This run uses the IHP SG13G2 PDK with a modified .lib file. The gates' delay, capacitance and power values were changed, so the results differ from those of the original IHP SG13G2. The other PDK files (.lef, .gds, wire RC) are unchanged.

### config.mk
export PLATFORM = ihp-sg13g2
export DESIGN_NAME = track_sensor_tx
export DESIGN_NICKNAME = d
export VERILOG_FILES = /design/src/rtl/railway_pkg.sv /design/src/rtl/sensor_debounce.sv /design/src/rtl/track_sensor_tx.sv
export SDC_FILE = /design/constraint.sdc
export NUM_CORES = 1
export LEC_CHECK = 0
export ABC_AREA = 1
export BUFFER_PORTS_ARGS = -buffer_cell sg13g2_buf_1
export CAP_MARGIN = 20
export CORE_MARGIN = 24
export CORE_UTILIZATION = 30
export DETAILED_ROUTE_END_ITERATION = 16
export LIB_FILES = /design/modified/sg13g2_stdcell_typ_1p20V_25C.lib
export SYNTH_ARGS = -nofsm -noshare
export SYNTH_HDL_FRONTEND = slang
export SYNTH_SLANG_ARGS = --single-unit
### constraint.sdc
create_clock -name clk -period 1.6 [get_ports clk]
set_input_delay 0.32 -clock clk [delete_from_list [all_inputs] [get_ports clk]]
set_output_delay 0.32 -clock clk [all_outputs]
set_load 0.02 [all_outputs]
### src/rtl/railway_pkg.sv
// Shared types and default timing for the level-crossing track sensor block.
package railway_pkg;

    localparam int unsigned DEBOUNCE_CYCLES_DEF = 4;
    localparam int unsigned CLEAR_HOLD_DEF      = 8;
    localparam int unsigned GATE_TIMEOUT_DEF    = 64;

    localparam int unsigned CNT_W = 4;
    localparam logic [CNT_W-1:0] CNT_MAX = '1;

    typedef enum logic [1:0] {
        ST_IDLE,
        ST_OCCUPIED,
        ST_CLEARING,
        ST_FAULT
    } rail_state_e;

    // Counter width able to hold values 0..n.
    function automatic int unsigned cnt_width(input int unsigned n);
        return (n < 2) ? 1 : $clog2(n + 1);
    endfunction

endpackage

### src/rtl/sensor_debounce.sv
// Debounces one raw track sensor and pulses rise for one cycle when the
// filtered level goes 0->1.
module sensor_debounce
    import railway_pkg::*;
#(
    parameter int unsigned DEBOUNCE_CYCLES = DEBOUNCE_CYCLES_DEF
) (
    input  logic clk,
    input  logic reset,
    input  logic raw,
    output logic rise
);

    localparam int unsigned CW = cnt_width(DEBOUNCE_CYCLES);
    localparam logic [CW-1:0] LAST = CW'(DEBOUNCE_CYCLES - 1);

    logic          level;
    logic [CW-1:0] cnt;

    // Count consecutive samples that disagree with the filtered level.
    always_ff @(posedge clk) begin
        if (reset) begin
            level <= 1'b0;
            rise  <= 1'b0;
            cnt   <= '0;
        end else begin
            rise <= 1'b0;
            if (raw == level) begin
                cnt <= '0;
            end else if (cnt == LAST) begin
                level <= raw;
                rise  <= raw;
                cnt   <= '0;
            end else begin
                cnt <= cnt + CW'(1);
            end
        end
    end

endmodule

### src/rtl/track_sensor_tx.sv
// Track occupancy tracker: counts trains between the approach and exit
// sensors and requests the crossing gate via SW1, with gate-timeout faulting.
module track_sensor_tx
    import railway_pkg::*;
#(
    parameter int unsigned DEBOUNCE_CYCLES = DEBOUNCE_CYCLES_DEF,
    parameter int unsigned CLEAR_HOLD      = CLEAR_HOLD_DEF,
    parameter int unsigned GATE_TIMEOUT    = GATE_TIMEOUT_DEF
) (
    input  logic             clk,
    input  logic             reset,
    input  logic             S_IN,
    input  logic             S_OUT,
    input  logic             GATE_CLOSED,
    output logic             SW1,
    output logic             LED3,
    output logic [CNT_W-1:0] TRAIN_CNT
);

    localparam int unsigned TW = cnt_width(GATE_TIMEOUT);
    localparam int unsigned HW = cnt_width(CLEAR_HOLD);
    localparam logic [TW-1:0] TO_LAST   = TW'(GATE_TIMEOUT - 1);
    localparam logic [HW-1:0] HOLD_LAST = HW'(CLEAR_HOLD - 1);

    rail_state_e      state, state_d;
    logic [CNT_W-1:0] cnt_d;
    logic [TW-1:0]    timer, timer_d;
    logic [HW-1:0]    hold, hold_d;
    logic             gate_ok, gate_ok_d;
    logic             entry_ev, exit_ev;
    logic             fault_ev;

    sensor_debounce #(.DEBOUNCE_CYCLES(DEBOUNCE_CYCLES)) u_db_in (
        .clk   (clk),
        .reset (reset),
        .raw   (S_IN),
        .rise  (entry_ev)
    );

    sensor_debounce #(.DEBOUNCE_CYCLES(DEBOUNCE_CYCLES)) u_db_out (
        .clk   (clk),
        .reset (reset),
        .raw   (S_OUT),
        .rise  (exit_ev)
    );

    always_ff @(posedge clk) begin
        if (reset) begin
            state     <= ST_IDLE;
            TRAIN_CNT <= '0;
            timer     <= '0;
            hold      <= '0;
            gate_ok   <= 1'b0;
            SW1       <= 1'b0;
            LED3      <= 1'b0;
        end else begin
            state     <= state_d;
            TRAIN_CNT <= cnt_d;
            timer     <= timer_d;
            hold      <= hold_d;
            gate_ok   <= gate_ok_d;
            SW1       <= (state_d != ST_IDLE);
            LED3      <= (state_d == ST_FAULT);
        end
    end

    always_comb begin
        state_d   = state;
        cnt_d     = TRAIN_CNT;
        timer_d   = timer;
        hold_d    = hold;
        gate_ok_d = gate_ok;

        // Overflow or a stray exit; simultaneous entry+exit cancel out.
        fault_ev = (entry_ev && !exit_ev && (TRAIN_CNT == CNT_MAX)) ||
                   (exit_ev && !entry_ev && (TRAIN_CNT == '0));

        if ((state != ST_FAULT) && !fault_ev) begin
            if (entry_ev && !exit_ev) begin
                cnt_d = TRAIN_CNT + CNT_W'(1);
            end else if (exit_ev && !entry_ev) begin
                cnt_d = TRAIN_CNT - CNT_W'(1);
            end
        end

        case (state)
            ST_IDLE: begin
                if (fault_ev) begin
                    state_d = ST_FAULT;
                end else if (entry_ev) begin
                    state_d   = ST_OCCUPIED;
                    timer_d   = '0;
                    gate_ok_d = GATE_CLOSED;
                end
            end
            ST_OCCUPIED: begin
                if (fault_ev) begin
                    state_d = ST_FAULT;
                end else if (cnt_d == '0) begin
                    state_d = ST_CLEARING;
                    hold_d  = '0;
                end else if (!gate_ok) begin
                    // Gate-down feedback freezes the timeout for this occupancy.
                    if (GATE_CLOSED) begin
                        gate_ok_d = 1'b1;
                    end else if (timer == TO_LAST) begin
                        state_d = ST_FAULT;
                    end else begin
                        timer_d = timer + TW'(1);
                    end
                end
            end
            ST_CLEARING: begin
                if (fault_ev) begin
                    state_d = ST_FAULT;
                end else if (entry_ev) begin
                    state_d   = ST_OCCUPIED;
                    timer_d   = '0;
                    gate_ok_d = GATE_CLOSED;
                end else if (hold == HOLD_LAST) begin
                    state_d = ST_IDLE;
                end else begin
                    hold_d = hold + HW'(1);
                end
            end
            ST_FAULT: begin
                state_d = ST_FAULT;
            end
            default: begin
                state_d = ST_FAULT;
            end
        endcase
    end

endmodule
### ihp-sg13g2_excerpts/config.mk
# Excerpt of ihp-sg13g2/config.mk
# A value set with ?= is a default, which the design's own settings replace.
export DONT_USE_CELLS += \
sg13g2_lgcp_1 \
sg13g2_sighold \
sg13g2_slgcp_1 \
sg13g2_dfrbp_2
export IO_PLACER_V ?= Metal2
export IO_PLACER_H ?= Metal3
export CORE_MARGIN ?= 17.5
export PLACE_DENSITY ?= 0.65
export MIN_ROUTING_LAYER    ?= Metal2
export MAX_ROUTING_LAYER    ?= Metal5
### ihp-sg13g2_excerpts/tech.lef
# Excerpt of ihp-sg13g2/lef/sg13g2_tech.lef
LAYER Metal1
  TYPE ROUTING ;
  DIRECTION HORIZONTAL ;
  PITCH 0.42 ;
  WIDTH 0.16 ;
END Metal1
LAYER Metal2
  TYPE ROUTING ;
  DIRECTION VERTICAL ;
  PITCH 0.48 ;
  WIDTH 0.20 ;
END Metal2
LAYER Metal3
  TYPE ROUTING ;
  DIRECTION HORIZONTAL ;
  PITCH 0.42 ;
  WIDTH 0.20 ;
END Metal3
LAYER Metal4
  TYPE ROUTING ;
  DIRECTION VERTICAL ;
  PITCH 0.48 ;
  WIDTH 0.20 ;
END Metal4
LAYER Metal5
  TYPE ROUTING ;
  DIRECTION HORIZONTAL ;
  PITCH 0.42 ;
  WIDTH 0.20 ;
END Metal5
# Excerpt of ihp-sg13g2/lef/sg13g2_stdcell.lef
SITE CoreSite
  CLASS CORE ;
  SIZE 0.48 BY 3.78 ;
END CoreSite
### ihp-sg13g2_excerpts/setRC.tcl
# Excerpt of ihp-sg13g2/setRC.tcl
# Resistance in kohm and capacitance in pF, per um of wire. Final timing uses extracted values instead.
set_layer_rc -layer Metal2 -resistance 2.53519E-03 -capacitance 1.69121E-04
set_layer_rc -layer Metal3 -resistance 1.54329E-03 -capacitance 1.82832E-04
set_layer_rc -layer Metal4 -resistance 6.31424E-04 -capacitance 1.66454E-04
set_layer_rc -layer Metal5 -resistance 6.84051E-04 -capacitance 8.57431E-05
set_wire_rc -signal -resistance 2.07259E-03 -capacitance 1.73072E-04
set_wire_rc -clock -resistance 2.48603E-03 -capacitance 1.44812E-04
### ihp-sg13g2_excerpts/modified/cells.lib
/* modified .lib: these are not the original PDK's values */
/* Excerpt of the modified library that the flow read. Cells: for some kinds of gate, the type with
   the most instances after synthesis of run 1. Some cells of the worst setup path after synthesis
   of run 1 are included. Some of that path's arcs have their delay table, with only the index
   points near the path's slews and loads. The other tables are samples, cut to their first index
   points. Everything else is left out. */
/* /design/modified/sg13g2_stdcell_typ_1p20V_25C.lib (modified) */
library (sg13g2_stdcell_typ_1p20V_25C) {
  delay_model : table_lookup;
  capacitive_load_unit (1,pf);
  leakage_power_unit : "1pW";
  time_unit : "1ns";
  voltage_unit : "1V";
  input_threshold_pct_fall : 50;
  input_threshold_pct_rise : 50;
  nom_voltage : 1.2;
  output_threshold_pct_fall : 50;
  output_threshold_pct_rise : 50;
  slew_lower_threshold_pct_fall : 20;
  slew_lower_threshold_pct_rise : 20;
  slew_upper_threshold_pct_fall : 80;
  slew_upper_threshold_pct_rise : 80;
  power_lut_template (POWER_7x7ds1) {
    variable_1 : input_transition_time;
    variable_2 : total_output_net_capacitance;
  }
  lu_table_template (TIMING_DELAY_7x7ds1) {
    variable_1 : input_net_transition;
    variable_2 : total_output_net_capacitance;
  }
  power_lut_template (passive_POWER_7x1ds1) {
    variable_1 : input_transition_time;
  }
  cell (sg13g2_a21oi_1) {
    area : 9.072;
    cell_leakage_power : 70.9757;
    pin (Y) {
      direction : "output";
      function : "!((A1*A2)+B1)";
    }
    pin (A1) {
      direction : "input";
      capacitance : 0.00232072;
      rise_capacitance : 0.00229916;
      fall_capacitance : 0.00234228;
    }
    pin (A2) {
      direction : "input";
      capacitance : 0.00234811;
      rise_capacitance : 0.00238378;
      fall_capacitance : 0.00231243;
    }
    pin (B1) {
      direction : "input";
      capacitance : 0.00221628;
      rise_capacitance : 0.00227058;
      fall_capacitance : 0.002162;
    }
  }
  cell (sg13g2_a21oi_2) {
    area : 14.5152;
    pin (Y) {
      direction : "output";
      function : "!((A1*A2)+B1)";
      timing () {
        related_pin : "A1";
        timing_sense : negative_unate;
        timing_type : combinational;
        cell_fall (TIMING_DELAY_7x7ds1) {
          index_1 ("0.0186, 0.0966, 0.174");
          index_2 ("0.001, 0.0468");
          values ( \
            "0.0332069, 0.122939", \
            "0.058626, 0.161607", \
            "0.0742121, 0.19549" \
          );
        }
      }
    }
    pin (A1) {
      direction : "input";
      capacitance : 0.00447604;
      rise_capacitance : 0.00443374;
      fall_capacitance : 0.00451833;
    }
    pin (A2) {
      direction : "input";
      capacitance : 0.00468182;
      rise_capacitance : 0.00475195;
      fall_capacitance : 0.00461168;
    }
    pin (B1) {
      direction : "input";
      capacitance : 0.00434288;
      rise_capacitance : 0.00445187;
      fall_capacitance : 0.00423389;
    }
  }
  cell (sg13g2_and2_1) {
    area : 9.072;
    cell_leakage_power : 74.3094;
    pin (X) {
      direction : "output";
      function : "(A*B)";
      timing () {
        related_pin : "A";
        timing_sense : positive_unate;
        timing_type : combinational;
        cell_rise (TIMING_DELAY_7x7ds1) {
          index_1 ("0.0186, 0.0966, 0.174");
          index_2 ("0.001, 0.0234, 0.039");
          values ( \
            "0.0735902, 0.149941, 0.198451", \
            "0.109321, 0.186752, 0.235178", \
            "0.132768, 0.211116, 0.259793" \
          );
        }
      }
    }
    pin (A) {
      direction : "input";
      capacitance : 0.00241543;
      rise_capacitance : 0.00241715;
      fall_capacitance : 0.0024137;
    }
    pin (B) {
      direction : "input";
      capacitance : 0.00240931;
      rise_capacitance : 0.00246002;
      fall_capacitance : 0.0023586;
    }
  }
  cell (sg13g2_buf_4) {
    area : 14.5152;
    cell_leakage_power : 151.809;
    pin (X) {
      direction : "output";
      function : "A";
    }
    pin (A) {
      direction : "input";
      capacitance : 0.00392428;
      rise_capacitance : 0.00409075;
      fall_capacitance : 0.00375782;
    }
  }
  cell (sg13g2_buf_8) {
    area : 23.5872;
    pin (X) {
      direction : "output";
      function : "A";
      timing () {
        related_pin : "A";
        timing_sense : positive_unate;
        timing_type : combinational;
        cell_fall (TIMING_DELAY_7x7ds1) {
          index_1 ("0.0186, 0.0966, 0.174");
          index_2 ("0.001, 0.1872, 0.312");
          values ( \
            "0.0542151, 0.110582, 0.1413", \
            "0.0861703, 0.143578, 0.174347", \
            "0.107446, 0.166714, 0.197496" \
          );
        }
      }
    }
    pin (A) {
      direction : "input";
      capacitance : 0.00907973;
      rise_capacitance : 0.00923138;
      fall_capacitance : 0.00892808;
    }
  }
  cell (sg13g2_dfrbpq_1) {
    area : 48.9888;
    cell_leakage_power : 219.522;
    pin (Q) {
      direction : "output";
      function : "IQ";
      timing () {
        related_pin : "CLK";
        timing_sense : non_unate;
        timing_type : rising_edge;
        cell_rise (TIMING_DELAY_7x7ds1) {
          index_1 ("0.0186, 0.0966, 0.174");
          index_2 ("0.001, 0.0234, 0.039");
          values ( \
            "0.137555, 0.194969, 0.233087", \
            "0.170617, 0.228538, 0.266758", \
            "0.193206, 0.25102, 0.28923" \
          );
        }
      }
    }
    pin (CLK) {
      direction : "input";
      capacitance : 0.00238192;
      rise_capacitance : 0.00255364;
      fall_capacitance : 0.00218159;
      internal_power () {
        rise_power (passive_POWER_7x1ds1) {
          index_1 ("0.0186, 0.0966, 0.174");
          values ( \
            "0.00983165, 0.00948784, 0.00951134" \
          );
        }
      }
    }
    pin (D) {
      direction : "input";
      capacitance : 0.00122087;
      rise_capacitance : 0.0012122;
      fall_capacitance : 0.00122956;
    }
    pin (RESET_B) {
      direction : "input";
      capacitance : 0.00437453;
      rise_capacitance : 0.00438307;
      fall_capacitance : 0.00436741;
    }
    ff (IQ,IQN) {
      clear : "RESET_B'";
      clocked_on : "CLK";
      next_state : "D";
    }
  }
  cell (sg13g2_inv_1) {
    area : 5.4432;
    cell_leakage_power : 34.6518;
    pin (Y) {
      direction : "output";
      function : "!(A)";
      timing () {
        related_pin : "A";
        timing_sense : negative_unate;
        timing_type : combinational;
        cell_rise (TIMING_DELAY_7x7ds1) {
          index_1 ("0.0186, 0.0966");
          index_2 ("0.001, 0.0234");
          values ( \
            "0.0259115, 0.10697", \
            "0.0501901, 0.160498" \
          );
        }
      }
      internal_power () {
        related_pin : "A";
        rise_power (POWER_7x7ds1) {
          index_1 ("0.0186, 0.0966");
          index_2 ("0.001, 0.0234");
          values ( \
            "0.00163984, 0.00210873", \
            "0.00163935, 0.00184772" \
          );
        }
      }
    }
    pin (A) {
      direction : "input";
      capacitance : 0.0025807;
      rise_capacitance : 0.00262728;
      fall_capacitance : 0.00253414;
    }
  }
  cell (sg13g2_nand2_1) {
    area : 7.2576;
    cell_leakage_power : 51.9972;
    pin (Y) {
      direction : "output";
      function : "!(A*B)";
    }
    pin (A) {
      direction : "input";
      capacitance : 0.00300137;
      rise_capacitance : 0.00304475;
      fall_capacitance : 0.00295799;
    }
    pin (B) {
      direction : "input";
      capacitance : 0.00309724;
      rise_capacitance : 0.00321987;
      fall_capacitance : 0.00297461;
    }
  }
  cell (sg13g2_nand2_2) {
    area : 10.8864;
    pin (Y) {
      direction : "output";
      function : "!(A*B)";
      timing () {
        related_pin : "B";
        timing_sense : negative_unate;
        timing_type : combinational;
        cell_fall (TIMING_DELAY_7x7ds1) {
          index_1 ("0.0186, 0.0966, 0.174, 0.3294");
          index_2 ("0.001, 0.0468");
          values ( \
            "0.0469557, 0.186459", \
            "0.0802977, 0.238214", \
            "0.0990168, 0.282384", \
            "0.122413, 0.354901" \
          );
        }
      }
    }
    pin (A) {
      direction : "input";
      capacitance : 0.00581528;
      rise_capacitance : 0.00591159;
      fall_capacitance : 0.00571899;
    }
    pin (B) {
      direction : "input";
      capacitance : 0.00594166;
      rise_capacitance : 0.0061904;
      fall_capacitance : 0.00569291;
    }
  }
  cell (sg13g2_nor2_1) {
    area : 7.2576;
    cell_leakage_power : 38.1448;
    pin (Y) {
      direction : "output";
      function : "!(A+B)";
      internal_power () {
        related_pin : "B";
        rise_power (POWER_7x7ds1) {
          index_1 ("0.0186, 0.0966, 0.174");
          index_2 ("0.001, 0.0234");
          values ( \
            "0.00212556, 0.00252312", \
            "0.00204618, 0.0022821", \
            "0.00219281, 0.00226105" \
          );
        }
      }
    }
    pin (A) {
      direction : "input";
      capacitance : 0.00297987;
      rise_capacitance : 0.00295194;
      fall_capacitance : 0.0030078;
    }
    pin (B) {
      direction : "input";
      capacitance : 0.00286068;
      rise_capacitance : 0.00293291;
      fall_capacitance : 0.00278843;
    }
  }
  cell (sg13g2_nor2b_2) {
    area : 12.7008;
    pin (Y) {
      direction : "output";
      function : "!(A+!B_N)";
      timing () {
        related_pin : "A";
        timing_sense : negative_unate;
        timing_type : combinational;
        cell_rise (TIMING_DELAY_7x7ds1) {
          index_1 ("0.0186, 0.0966, 0.174");
          index_2 ("0.001, 0.0468");
          values ( \
            "0.0313363, 0.170256", \
            "0.0523314, 0.206288", \
            "0.0629373, 0.240538" \
          );
        }
      }
    }
    pin (A) {
      direction : "input";
      capacitance : 0.00555822;
      rise_capacitance : 0.00571142;
      fall_capacitance : 0.00540502;
    }
    pin (B_N) {
      direction : "input";
      capacitance : 0.00262686;
      rise_capacitance : 0.00267052;
      fall_capacitance : 0.0025832;
    }
  }
  cell (sg13g2_o21ai_1) {
    area : 9.072;
    cell_leakage_power : 68.3856;
    pin (Y) {
      direction : "output";
      function : "!((A1+A2)*B1)";
      timing () {
        related_pin : "A2";
        timing_sense : negative_unate;
        timing_type : combinational;
        cell_rise (TIMING_DELAY_7x7ds1) {
          index_1 ("0.0186, 0.0966");
          index_2 ("0.001, 0.0234");
          values ( \
            "0.0584838, 0.216364", \
            "0.0878974, 0.251992" \
          );
        }
      }
    }
    pin (A1) {
      direction : "input";
      capacitance : 0.00313554;
      rise_capacitance : 0.00322169;
      fall_capacitance : 0.0030494;
    }
    pin (A2) {
      direction : "input";
      capacitance : 0.00310676;
      rise_capacitance : 0.00328061;
      fall_capacitance : 0.0029329;
    }
    pin (B1) {
      direction : "input";
      capacitance : 0.00298496;
      rise_capacitance : 0.00306865;
      fall_capacitance : 0.00290127;
    }
  }
  cell (sg13g2_or3_1) {
    area : 12.7008;
    cell_leakage_power : 79.2499;
    pin (X) {
      direction : "output";
      function : "(A+B+C)";
      timing () {
        related_pin : "A";
        timing_sense : positive_unate;
        timing_type : combinational;
        cell_rise (TIMING_DELAY_7x7ds1) {
          index_1 ("0.0186, 0.0966, 0.174");
          index_2 ("0.001, 0.0234");
          values ( \
            "0.0871511, 0.178466", \
            "0.142347, 0.234194", \
            "0.179873, 0.273194" \
          );
        }
      }
    }
    pin (A) {
      direction : "input";
      capacitance : 0.00236075;
      rise_capacitance : 0.00237038;
      fall_capacitance : 0.00235113;
    }
    pin (B) {
      direction : "input";
      capacitance : 0.00230014;
      rise_capacitance : 0.00233359;
      fall_capacitance : 0.0022667;
    }
    pin (C) {
      direction : "input";
      capacitance : 0.0021868;
      rise_capacitance : 0.00227444;
      fall_capacitance : 0.00209917;
    }
  }
  cell (sg13g2_tiehi) {
    area : 7.2576;
    cell_leakage_power : 33.6783;
    pin (L_HI) {
      direction : "output";
      function : "1";
    }
  }
  cell (sg13g2_xnor2_1) {
    area : 14.5152;
    cell_leakage_power : 87.6452;
    pin (Y) {
      direction : "output";
      function : "!(A^B)";
      timing () {
        related_pin : "A";
        timing_sense : non_unate;
        timing_type : combinational;
        cell_rise (TIMING_DELAY_7x7ds1) {
          index_1 ("0.0186, 0.0966");
          index_2 ("0.001, 0.0234, 0.039");
          values ( \
            "0.0407971, 0.139811, 0.20726", \
            "0.0614534, 0.163937, 0.231659" \
          );
        }
      }
    }
    pin (A) {
      direction : "input";
      capacitance : 0.00505961;
      rise_capacitance : 0.00508948;
      fall_capacitance : 0.00502974;
    }
    pin (B) {
      direction : "input";
      capacitance : 0.00457948;
      rise_capacitance : 0.00459865;
      fall_capacitance : 0.00456031;
    }
  }
}
(results with the modified .lib)
Word-level counts from Yosys, hierarchy flattened
Cells that the tools add are included.
{ "totals": {"mem_bits_rw": 0, "inputBits": 5, "latchBits": 0, "memories": 0, "output_inout_bits": 6, "wordCells": 106, "ff_bits": 30, "romBits": 0} }
{ "op_classes": {"eq_ne": 23, "div": 0, "n_addsub": 6, "n_reduce_logical": 25, "muxes": 35, "mul": 0, "n_bitwise": 4, "order_cmp": 0, "n_shift": 0} }
{ "op_table": {"columns": ["cell", "n"], "rows": [
  ["$mux W7", 7],
  ["$mux W4", 8],
  ["$ne A2 B2 Y1 const B", 11],
  ["$mux W2", 10],
  ["$pmux W7 S2", 1],
  ["$reduce_or A3 Y1", 4],
  ["$add A4 B1 Y4 const B", 2],
  ["$logic_not A4 Y1", 2],
  ["$pmux W2 S4", 1],
  ["$pmux W4 S2", 1],
  ["$reduce_and A8 Y1", 1],
  ["$add A7 B1 Y7 const B", 1],
  ["$eq A7 B6 Y1 const B", 1],
  ["$add A3 B1 Y3 const B", 2],
  ["$eq A2 B2 Y1 const B", 3],
  ["$eq A3 B2 Y1 const B", 2],
  ["$mux W1", 6],
  ["$reduce_and A6 Y1", 1],
  ["$reduce_bool A2 Y1", 3],
  ["$logic_and A1 B1 Y1", 5],
  ["$reduce_and A5 Y1", 1],
  ["$eq A4 B3 Y1 const B", 1],
  ["$eq A4 B4 Y1 const B", 1],
  ["$not A1 Y1", 4],
  ["other kinds (10)", 14]
]} }

Longest topological paths before layout
Gate-level depths: netlist of run 1.
{ "depth": {"depth_word": 12, "depth_mapped": 15, "mapped_depth_nobuf": 15} }

Hierarchy
From an unflattened synthesis of run 1, not the netlist that was laid out.
{ "hier_totals": {"cells_unflattened": 208, "area_unflattened_um2": 3071.8} }
{ "modules_own_cells": {"columns": ["module", "n_inst", "seq_area_each_um2", "cells_per_inst", "area_each_um2"], "rows": [
  ["track_sensor_tx", 1, 979.8, 164, 2262.6],
  ["sensor_debounce", 2, 244.9, 22, 404.6]
]} }

Worst setup path after synthesis of run 1
OpenSTA, ideal clock, no wires.
{ "synth_path": {"path_type": "flip-flop to flip-flop", "from": "register TRAIN_CNT[1]", "to": "register gate_ok", "path_buffers": 1, "synth_period_minus_slack_ns": 1.419, "arrival_time_ns": 1.308, "stages_incl_launch_ff": 14, "setup_slack_ns": 0.181, "setup_ns": 0.111, "required_ns": 1.489, "path_cell_list": "dfrbpq_1 nand2_2 nor2_2 a21oi_2 nor2_2 nor3_2 o21ai_1 nor2_1 a21oi_2 nor2b_2 buf_8 nor2b_2 a21oi_2 nor3_2"} }
{ "synth_between": {"elab_chain_cells": 9, "elab_cells_between_ends": 17, "classes_between": "add/sub (2); eq/ne (4); mux (3); reduce/logical (8)"} }
{ "synth_rtl": {"columns": ["item", "line", "text"], "rows": [
  ["start, declared", "track_sensor_tx.sv:17", "output logic [CNT_W-1:0] TRAIN_CNT"],
  ["start signal, assigned", "track_sensor_tx.sv:58", "TRAIN_CNT <= cnt_d;"],
  ["branches (longest 8 deep; another with $sub A4 B1 Y4)", null, null],
  ["$reduce_and A5 Y1 (no line) (*)", null, null],
  ["end signal, assigned", "track_sensor_tx.sv:61", "gate_ok <= gate_ok_d;"],
  ["end, declared", "track_sensor_tx.sv:29", "logic gate_ok, gate_ok_d;"]
]} }
Every way passes the cells marked *.
A chain may end at the register's enable or synchronous reset.

Final worst setup path of run 1
{ "layout_path": {"from": "register u_db_out.rise", "to": "register timer[0]"} }
{ "layout_between": {"elab_chain_cells": 10, "elab_cells_between_ends": 16, "classes_between": "eq/ne (3); mux (3); reduce/logical (10)"} }
{ "layout_rtl": {"columns": ["item", "line", "text"], "rows": [
  ["start, declared", "sensor_debounce.sv:11", "output logic rise"],
  ["start signal, assigned", "sensor_debounce.sv:32", "rise <= raw;"],
  ["$logic_not A1 Y1", "track_sensor_tx.sv:75, track_sensor_tx.sv:79", null],
  ["$logic_and A1 B1 Y1", "track_sensor_tx.sv:75, track_sensor_tx.sv:79", null],
  ["$logic_and A1 B1 Y1", "track_sensor_tx.sv:75", "fault_ev = (entry_ev && !exit_ev && (TRAIN_CNT == CNT_MAX)) ||"],
  ["$logic_or A1 B1 Y1", "track_sensor_tx.sv:75", null],
  ["$logic_not A1 Y1", "track_sensor_tx.sv:78", "if ((state != ST_FAULT) && !fault_ev) begin"],
  ["$logic_and A1 B1 Y1", "track_sensor_tx.sv:78", null],
  ["$mux W4", "track_sensor_tx.sv:78", null],
  ["$logic_not A4 Y1", "track_sensor_tx.sv:99", "end else if (cnt_d == '0) begin"],
  ["$ne A2 B2 Y1 (no line)", null, null],
  ["$reduce_and A8 Y1 (no line) (*)", null, null],
  ["end signal, assigned", "track_sensor_tx.sv:59", "timer <= timer_d;"],
  ["end, declared", "track_sensor_tx.sv:27", "logic [TW-1:0] timer, timer_d;"]
]} }
Every way passes the cells marked *; elsewhere a longest branch is shown, timed or not.

The excerpt's cells in the synthesized netlist of run 1
{ "synth_cell_usage": {"columns": ["cell", "n", "total_area_um2"], "rows": [
  ["dfrbpq_1", 30, 1469.7],
  ["inv_1", 29, 157.9],
  ["nor2_1", 26, 188.7],
  ["a21oi_1", 16, 145.2],
  ["a21oi_2", 11, 159.7],
  ["nand2_1", 10, 72.6],
  ["o21ai_1", 7, 63.5],
  ["xnor2_1", 4, 58.1],
  ["buf_4", 3, 43.5],
  ["nand2_2", 3, 32.7],
  ["nor2b_2", 2, 25.4],
  ["or3_1", 2, 25.4],
  ["and2_1", 2, 18.1],
  ["buf_8", 1, 23.6],
  ["tiehi", 1, 7.3],
  ["types not in the excerpt (11)", 63, 698.5],
  ["total", 210, 3189.7]
]} }

Cell delays on the worst setup path before layout of run 1
OpenSTA, ideal clock, no wires.
{ "synth_launch": {"path_type": "flip-flop to flip-flop", "launch_clk_at_ns": 0.0000} }
{ "synth_arcs": {"columns": ["cell", "pins", "edge_in_out", "input_transition_ns", "fanout", "load_pF", "cell_delay_ns"], "rows": [
  ["dfrbpq_1", "CLK to Q", "rise to rise", 0.0000, 4, 0.0344, 0.2140],
  ["nand2_2", "B to Y", "rise to fall", 0.1297, 3, 0.0117, 0.1277],
  ["nor2_2", "A to Y", "fall to rise", 0.0924, 2, 0.0074, 0.0842],
  ["a21oi_2", "A1 to Y", "rise to fall", 0.0600, 1, 0.0057, 0.0567],
  ["nor2_2", "A to Y", "fall to rise", 0.0420, 8, 0.0273, 0.1295],
  ["nor3_2", "C to Y", "rise to fall", 0.1331, 2, 0.0075, 0.0624],
  ["o21ai_1", "A2 to Y", "fall to rise", 0.0482, 2, 0.0052, 0.0996],
  ["nor2_1", "B to Y", "rise to fall", 0.0911, 2, 0.0069, 0.0625],
  ["a21oi_2", "A1 to Y", "fall to rise", 0.0429, 1, 0.0057, 0.0594],
  ["nor2b_2", "A to Y", "rise to fall", 0.0513, 1, 0.0089, 0.0406],
  ["buf_8", "A to X", "fall to fall", 0.0335, 10, 0.0321, 0.0698],
  ["nor2b_2", "A to Y", "fall to rise", 0.0241, 8, 0.0355, 0.1382],
  ["a21oi_2", "A1 to Y", "rise to fall", 0.1651, 1, 0.0056, 0.0845],
  ["nor3_2", "B to Y", "fall to rise", 0.0561, 1, 0.0012, 0.0790]
]} }
{ "synth_capture": {"arrival_time_ns": 1.3079, "required_ns": 1.4887, "setup_slack_ns": 0.1808} }

(results with the modified .lib)
==> results of run 1 <==
==> logic make-up (layout without fill, tap and decap cells) <==
kind of cell / after synthesis / after routing / share of synthesized area
simple gates: 99 / 99 / 0.3020
buf+inv: 40 / 75 / 0.09215
compound gates: 34 / 34 / 0.1155
flops: 30 / 30 / 0.4608
xor+xnor: 6 / 6 / 0.02730
other cells: 1 / 30 / 0.002275
==> worst max-delay path: cells and delay by family (launching register included) <==
family | cells | cell delay, ns
buffers and inverters | 2 | 0.18
AOI/OAI and AO/OA | 2 | 0.13
and+or+nand+nor | 8 | 0.78
xor gates and xnor gates | 1 | 0.09
DFF | 1 | 0.17
==> per-layer routing <==
metal	routed length (um)	share of wire	vias to the layer above
Metal3	2286	0.45	13
Metal4	81	0.016	0
Metal2	2660	0.53	627
Metal5	0	0	-
Metal1	-	-	818
==> path summary, 6_finish.rpt <==
path / end / slack, ns / cells past startpoint
setup / recovery: timer[0] / 0.12 / 13
hold / removal: u_db_in.cnt[0] / 0.22 / 1
setup reg to reg: timer[0] / 0.12 / 13
hold reg to reg: u_db_in.cnt[0] / 0.22 / 1
==> registers in the layout (all words and copies together) (netlist names) <==
signal / cells
TRAIN_CNT: 4
state: 2
u_db_out.rise: 1
u_db_out.cnt: 3
u_db_out.level: 1
u_db_in.cnt: 3
gate_ok: 1
hold: 4
u_db_in.level: 1
LED3: 1
timer: 7
u_db_in.rise: 1
SW1: 1
==> metrics by stage <==
stage	power [W]	utilization
2_1_floorplan	0.0009646	-
3_3_place_gp	0.0009729	0.3409
3_5_place_dp	0.0009743	0.3409
4_1_cts	0.001318	0.3550
5_1_grt	0.001361	0.3735
6_report	0.001304	0.3735
==> area by class of cell <==
class                           count  area, um^2  share of cell area
Clock buffer                        9       130.6             0.03465
Clock inverter                      2       10.89            0.002887
Inverter                           35       214.1             0.05679
Multi-Input combinational cell    139        1493              0.3961
Sequential cell                    30        1475              0.3912
Tie cell                           30       217.7             0.05775
Timing Repair Buffer               29       228.6             0.06064
==> what timing repair did <==
action,4_1_cts,5_1_grt
endpoints found under the setup margin,0,15
setup buffers,0,12
resized for setup,0,16
==> power by group <==
| part | total, W | switching (W) | internal [W] |
|---|---|---|---|
| logic | 0.0000463 | 0.0000324 | 0.0000139 |
| registers | 0.000922 | 0.00000443 | 0.000918 |
| clock network | 0.000335 | 0.000175 | 0.000160 |
| total | 0.00130 | 0.000212 | 0.00109 |
==> placed cells by master (no fill, tap or decap), drive strengths merged <==
master / n
nor3: 29
nand2: 13
or3: 2
and3: 1
nor2b: 9
buf: 38
dfrbpq: 30
inv: 37
xnor2: 4
o21ai: 7
and2: 2
a21oi: 27
tiehi: 30
xor2: 2
nor2: 32
nor4: 11
==> out/results.tsv, run 1 <==
metric	value	unit
fp.coreArea	0.01010	mm^2
num_vias	1458	
htreeDepth	3	
yosys.area.top_type	dfrbpq_1	
grt_pass1_vias	1450	
start_kind	flip-flop	
yosys-top-cells-count	30 x dfrbpq_1, 29 x inv_1, 26 x nor2_1, 20 x nor3_1, 16 x a21oi_1	
netlist_area	0.003190	mm^2
antenna_found_initial	0	
timing_worst_setup_path_type	flip-flop to flip-flop	
vdd_drop_max	0.002986	V
finalSetupViolCount	0	
worstPathArrival	1.56	ns
dp_slack	0.01499	ns
worstHoldPathType	flip-flop to flip-flop	
crit_start	u_db_out.rise	
place_area	0.003442	mm^2
cp-end-kind	flip-flop	
crit_path_top_delay_cell	dfrbpq_2	
die_y	151.1	um
fin_skew	0.003447	ns
yosys_most_used_dff	dfrbpq_1	
first_pass_iters	4	
drv_fanout	0	
grt_max_degree	9	
grt_util_metal2	0.07609	
period_minus_slack	1.484	ns
die_w	151.1	um
cts.sinks	30	
initial_utilization	0.3160	
routed_wl	5.028	mm
antennaDiodeCount	0	
rsz0062_at_grt	yes	
critPathRequiredTime	1.67	ns
yosysSeqAreaShare	0.4608	
dieArea	0.02284	mm^2
dp_hpwl	3.674	mm
fin_crit_sh	0.9274	
drc	0	
grt_pass1_wl	8.042	mm
relSlewSlack	0.9118	
insertion_delay	0.19	ns
syn_avg_cell_area	15.19	um^2
critPathMaxStageDelay	0.17	ns
holdCritStartpoint	u_db_in.cnt[0]	
cap_viol_max_count	0	
synth_top_cell_area_share	0.4608	
synth.area.top_cells	dfrbpq_1 46%, nor2_1 5.9%, nor3_1 5.7%, a21oi_2 5.0%, inv_1 4.9%	
drive_above_1_share	0.2336	
synth.most_common_cell	dfrbpq_1	
gp_congestion	0.4497	
use_metal4	0	
drtIter0Drc	105	
crit_fanout	8	
grt-ovfl-total	0	
numCtsBuffers	9	
fin_cells	274	
dp_cells	251	
tapCellCount	0	
p_leak	230.7	nW
wire_per_inst	18.35	um
area_delta_synth_final	18.20	%
drv_slew	0	
finalInstanceArea	0.003770	mm^2
ctsHoldBuffers	0	
avgViaCountPerCell	5.321	
finalSetupTns	0	ns
fin_nets	279	
finalWorstSetupSlack	0.1162	ns
cpMostUsedCell	nor2_2	
synthesis.instances	210	
timing.fmax	0.6739	GHz
use_metal3	0.05710	
ys_warn_count	1	
whs	0.2246	ns
cp_cell_sequence	inv_4 > nand2_2 > nor2_2 > a21oi_2 > nor2_2 > nor3_1 > xnor2_1 > nor2_2 > a21oi_2 > nor2b_2 > buf_1 > nor4_2 > nor3_2	
track_usage	0.03280	
synth_seq_cells	30	
tightest_slew	0.2212	ns
r2r_start	u_db_out.rise	
power_density	345.8	mW/mm^2
status	finished, final reports clean	
drtAntennaViolNets	0	
clk_path_buf_depth	2	
port-buffer-count	10	
top_usage_layer	Metal2	
num_rows	26	
yosysUniqueCellTypes	26	
cts-root-buf	buf_4	
ios	11	
cts_tree	built	
fillers	662	
hold_viol	0	
clkSlewWorstSetupHoldPaths	0.03	ns
(Power assumes the default switching activity.)
==> inputs of run 2 (changes only) <==
- REMOVE_ABC_BUFFERS: default -> 1
(results with the modified .lib)
==> out/results.tsv, run 2 (synthesis results as in run 1) <==
metric	value	unit
insertion_delay	0.19	ns
timing.fmax	0.6880	GHz
dp_hpwl	3.558	mm
timing_worst_setup_path_type	flip-flop to flip-flop	
wl_metal3	2.111	mm
fin_crit_sh	0.9084	
whs	0.2253	ns
first_pass_iters	4	
port-buffer-count	10	
place_area	0.003444	mm^2
finalWorstSetupSlack	0.1465	ns
layout_commonest_cell	inv_1	
cp-end-kind	flip-flop	
antennaDiodeCount	0	
gp_congestion	0.4449	
drv_fanout	0	
power_density	356.3	mW/mm^2
power	0.001310	W
die_w	151.1	um
top_regs	timer (7), TRAIN_CNT (4), hold (4)	
vdd_drop_max	0.003937	V
finalInstanceArea	0.003676	mm^2
drc	0	
period_minus_slack	1.453	ns
metal4WireLength	59	um
hold_viol	0	
tightest_slew	0.2517	ns
cap_viol_max_count	0	
grt_max_degree	9	
fin_nets	276	
fp.coreArea	0.01010	mm^2
largest_register_ffs	7	
wire_per_inst	18.93	um
finalSetupViolCount	0	
start_kind	flip-flop	
crit_fanout	6	
mostFrequentLayoutCells	31 x inv_1, 30 x tiehi, 26 x dfrbpq_1	
dieArea	0.02284	mm^2
worstPathArrival	1.54	ns
area_delta_synth_final	15.24	%
track_usage	0.03262	
fin_skew	0.005986	ns
p_leak	233.4	nW
num_rows	26	
initial_utilization	0.3160	
drv_slew	0	
cts_tree	built	
cts.sinks	30	
relSlewSlack	0.8996	
critPathRequiredTime	1.68	ns
metal2_length	2.960	mm
num_vias	1392	
antenna_found_initial	0	
dp_slack	0.003987	ns
cts-root-buf	buf_4	
multiInputGateArea	0.001435	mm^2
worstHoldPathType	flip-flop to flip-flop	
grt_pass1_wl	7.898	mm
grt-ovfl-total	0	
die_y	151.1	um
avgViaCountPerCell	5.137	
ff_latch_area	0.001477	mm^2
ios	11	
clkSlewWorstSetupHoldPaths	0.03	ns
status	finished, final reports clean	
clk_path_buf_depth	2	
numCtsBuffers	9	
drive_above_1_share	0.2103	
top_register	timer	
htreeDepth	3	
drtIter0Drc	101	
tapCellCount	0	
drtAntennaViolNets	0	
fillers	666	
grt_pass1_vias	1341	
routed_wl	5.131	mm
[run 2: critical path: stages (launching register included)]
cell and delay [ns]:
dfrbpq_2 0.18, inv_4 0.04, nand2_2 0.08, nor2_2 0.09, a21oi_2 0.06, nor2_2 0.12, nor3_1 0.06, inv_1 0.06
o21ai_1 0.08, nor2_2 0.09, a21oi_1 0.07, nor2_2 0.13, inv_4 0.07, a21oi_2 0.07, nor2_1 0.05, nor2b_1 0.08
[run 2: area by class of cell]
class | instances | area share
Clock inverter | 2 | 0.002962
Inverter | 35 | 0.05775
Timing Repair Buffer | 26 | 0.05232
Sequential cell | 30 | 0.4018
Multi-Input combinational cell | 139 | 0.3904
Clock buffer | 9 | 0.03554
Tie cell | 30 | 0.05923
[run 2: path summary, 6_finish.rpt]
kind | endpoint | cells past startpoint | slack (ns) | from
worst max-delay path | LED3 | 15 | 0.15 | u_db_in.rise
worst min-delay path | u_db_in.cnt[0] | 1 | 0.23 | u_db_in.cnt[0]
worst max register to register | LED3 | 15 | 0.15 | u_db_in.rise
worst min register to register | u_db_in.cnt[0] | 1 | 0.23 | u_db_in.cnt[0]
[run 2: per-layer routing]
| layer | vias to the layer above | global-route usage | part of all wire |
|---|---|---|---|
| Metal5 | - | 0 | 0 |
| Metal3 | 16 | 0.04984 | 0.41 |
| Metal2 | 568 | 0.08470 | 0.58 |
| Metal4 | 0 | 0 | 0.011 |
| Metal1 | 808 | - | - |
[run 2: through the flow]
step | utilization | TNS [ns] | cells
4_1_cts | 0.3566 | 0 | 264
3_5_place_dp | 0.3411 | 0 | 251
3_3_place_gp | 0.3411 | 0 | 251
2_1_floorplan | - | 0 | 234
5_1_grt | 0.3641 | -0.004987 | 271
6_report | 0.3641 | 0 | 271
[run 2: timing repair]
| action | 4_1_cts | 5_1_grt |
|---|---|---|
| hold buffers | 0 | 0 |
| pin swaps | 1 | 6 |
| endpoints found under the setup margin | 1 | 15 |
| endpoints found under the hold margin | 0 | 0 |
| gates resized for setup | 0 | 9 |
| setup buffers | 2 | 7 |
[run 2: where the power goes]
part / total, W / switching [W] / internal, W
clock: 0.000342 / 0.000182 / 0.000160
sequential: 0.000922 / 0.00000458 / 0.000918
combinational: 0.0000454 / 0.0000321 / 0.0000133
total: 0.00131 / 0.000218 / 0.00109
==> inputs of run 3 (changes only) <==
- CTS_BUF_LIST: default -> sg13g2_buf_8
- clock period: 1.6 -> 1.55 ns (I/O delays scaled with it)
(results with the modified .lib)
==> out/results.tsv, run 3 (synthesis results as in run 1) <==
metric	value	unit
grt_pass1_vias	1430	
avgViaCountPerCell	5.322	
fin_crit_sh	0.9485	
rsz0062_at_grt	yes	
cts-root-buf	buf_8	
crit_fanout	4	
dieArea	0.02284	mm^2
metal2_length	2.811	mm
cts_tree	built	
crit_path_end	timer[5]	
track_usage	0.03334	
status	finished, final reports clean	
drtIter0Drc	123	
grt_pass1_wl	8.186	mm
power_density	404.7	mW/mm^2
utilization	0.3778	
antenna_found_initial	0	
start_kind	flip-flop	
fp.coreArea	0.01010	mm^2
cts.sinks	30	
grt_max_degree	9	
finalInstanceArea	0.003814	mm^2
wl_metal3	2.152	mm
port-buffer-count	10	
largest_register_ffs	7	
ctsHoldBuffers	0	
drv_slew	0	
num_rows	26	
numCtsBuffers	9	
fillers	662	
clkSlewWorstSetupHoldPaths	0.02	ns
hold_viol	0	
dp_cells	255	
gp_congestion	0.4458	
mostFrequentLayoutCells	30 x tiehi, 30 x inv_1, 28 x buf_1	
reg2reg_depth	15	
fin_nets	281	
tightest_slew	0.2342	ns
cap_viol_max_count	0	
drv_fanout	0	
htreeDepth	3	
dp_hpwl	3.747	mm
wire_per_inst	18.46	um
drive_above_1_share	0.2174	
period_minus_slack	1.470	ns
drtAntennaViolNets	0	
fin_skew	0.001449	ns
p_leak	230.9	nW
r2r_slack	0.08	ns
insertion_delay	0.14	ns
ios	11	
grt-ovfl-total	0	
die_y	151.1	um
whs	0.2220	ns
top_register	timer	
place_area	0.003487	mm^2
finalSetupViolCount	0	
antennaDiodeCount	0	
timing.fmax	0.6802	GHz
num_vias	1469	
worstHoldPathType	flip-flop to flip-flop	
cp-end-kind	flip-flop	
critPathRequiredTime	1.59	ns
worstPathArrival	1.51	ns
drc	0	
dr.max_layer_used	Metal4	
initial_utilization	0.3160	
first_pass_iters	4	
area_delta_synth_final	19.57	%
relSlewSlack	0.9066	
die_w	151.1	um
r2r-end	timer[5]	
vdd_drop_max	0.005100	V
fin_cells	276	
routed_wl	5.094	mm
metal4WireLength	130	um
r2r_start	TRAIN_CNT[0]	
top_regs	timer (7), TRAIN_CNT (4), hold (4)	
tapCellCount	0	
timing_worst_setup_path_type	flip-flop to flip-flop	
clk_path_buf_depth	2	
crit_start	TRAIN_CNT[0]	
## run 3: changes by cell type in the layout (fill, tap and decap cells not counted), moves of 2 or more
cell / before / now
buf_8: 0 / 10
nand2_2: 4 / 6
buf_4: 9 / 0
buf_1: 24 / 28
nand2_1: 9 / 7
## run 3: where the power goes
part,switching [W],internal (W)
logic,0.0000331,0.0000143
clock network,0.000214,0.000327
registers,0.00000489,0.000950
total,0.000252,0.00129
## run 3: through the flow
stage / TNS (ns) / total power, W / worst slack, ns
6_report: 0 / 0.001544 / 0.07983
5_1_grt: -0.3163 / 0.001606 / -0.05924
4_1_cts: 0 / 0.001561 / 0.01144
3_5_place_dp: 0 / 0.001007 / 0.02890
3_3_place_gp: 0 / 0.001006 / 0.06018
2_1_floorplan: 0 / 0.0009881 / 0.08489
## run 3: how the worst min path moves through the flow
stage / from / endpoint / slack, ns / cells after the start
CTS: u_db_in.cnt[0] / u_db_in.cnt[0] / 0.23 / 1
detailed placement: u_db_in.cnt[0] / u_db_in.cnt[0] / 0.22 / 1
global placement: u_db_out.cnt[0] / u_db_out.cnt[0] / 0.22 / 1
global route: u_db_in.cnt[0] / u_db_in.cnt[0] / 0.24 / 1
floorplan: u_db_in.cnt[0] / u_db_in.cnt[0] / 0.21 / 1
finish: u_db_in.cnt[0] / u_db_in.cnt[0] / 0.22 / 1
## run 3: worst max-delay path: stages (launching register included)
cell and delay, ns:
dfrbpq_2 0.18, nand2_2 0.08, buf_1 0.07, nand2_1 0.09, nor2_1 0.07, a21oi_1 0.04
nor3_1 0.13, inv_1 0.08, o21ai_1 0.08, nor2_2 0.08, a21oi_2 0.07, nor2b_2 0.05
buf_2 0.07, buf_1 0.07, nor4_1 0.15, nor3_2 0.06
## run 3: cell type report
cell class / count / area [um^2] / area share
repair buffers: 31 / 244.9 / 0.06422
multi-input cells: 139 / 1439 / 0.3773
clock buffers: 9 / 212.3 / 0.05566
tie cells: 30 / 217.7 / 0.05709
inverters: 35 / 214.1 / 0.05614
flip-flops and latches: 30 / 1475 / 0.3868
clock inverters: 2 / 10.89 / 0.002854
## run 3: metal layers
layer | up-vias | track usage
Metal1 | 820 | -
Metal2 | 620 | 0.08655
Metal3 | 29 | 0.05095
Metal4 | 0 | 0
Metal5 | - | 0
## run 3: repair_timing
item                       CTS  global route
hold endpoints to repair     0             0
setup buffers                0            10
resized for setup            0            12
setup endpoints to repair    0            16
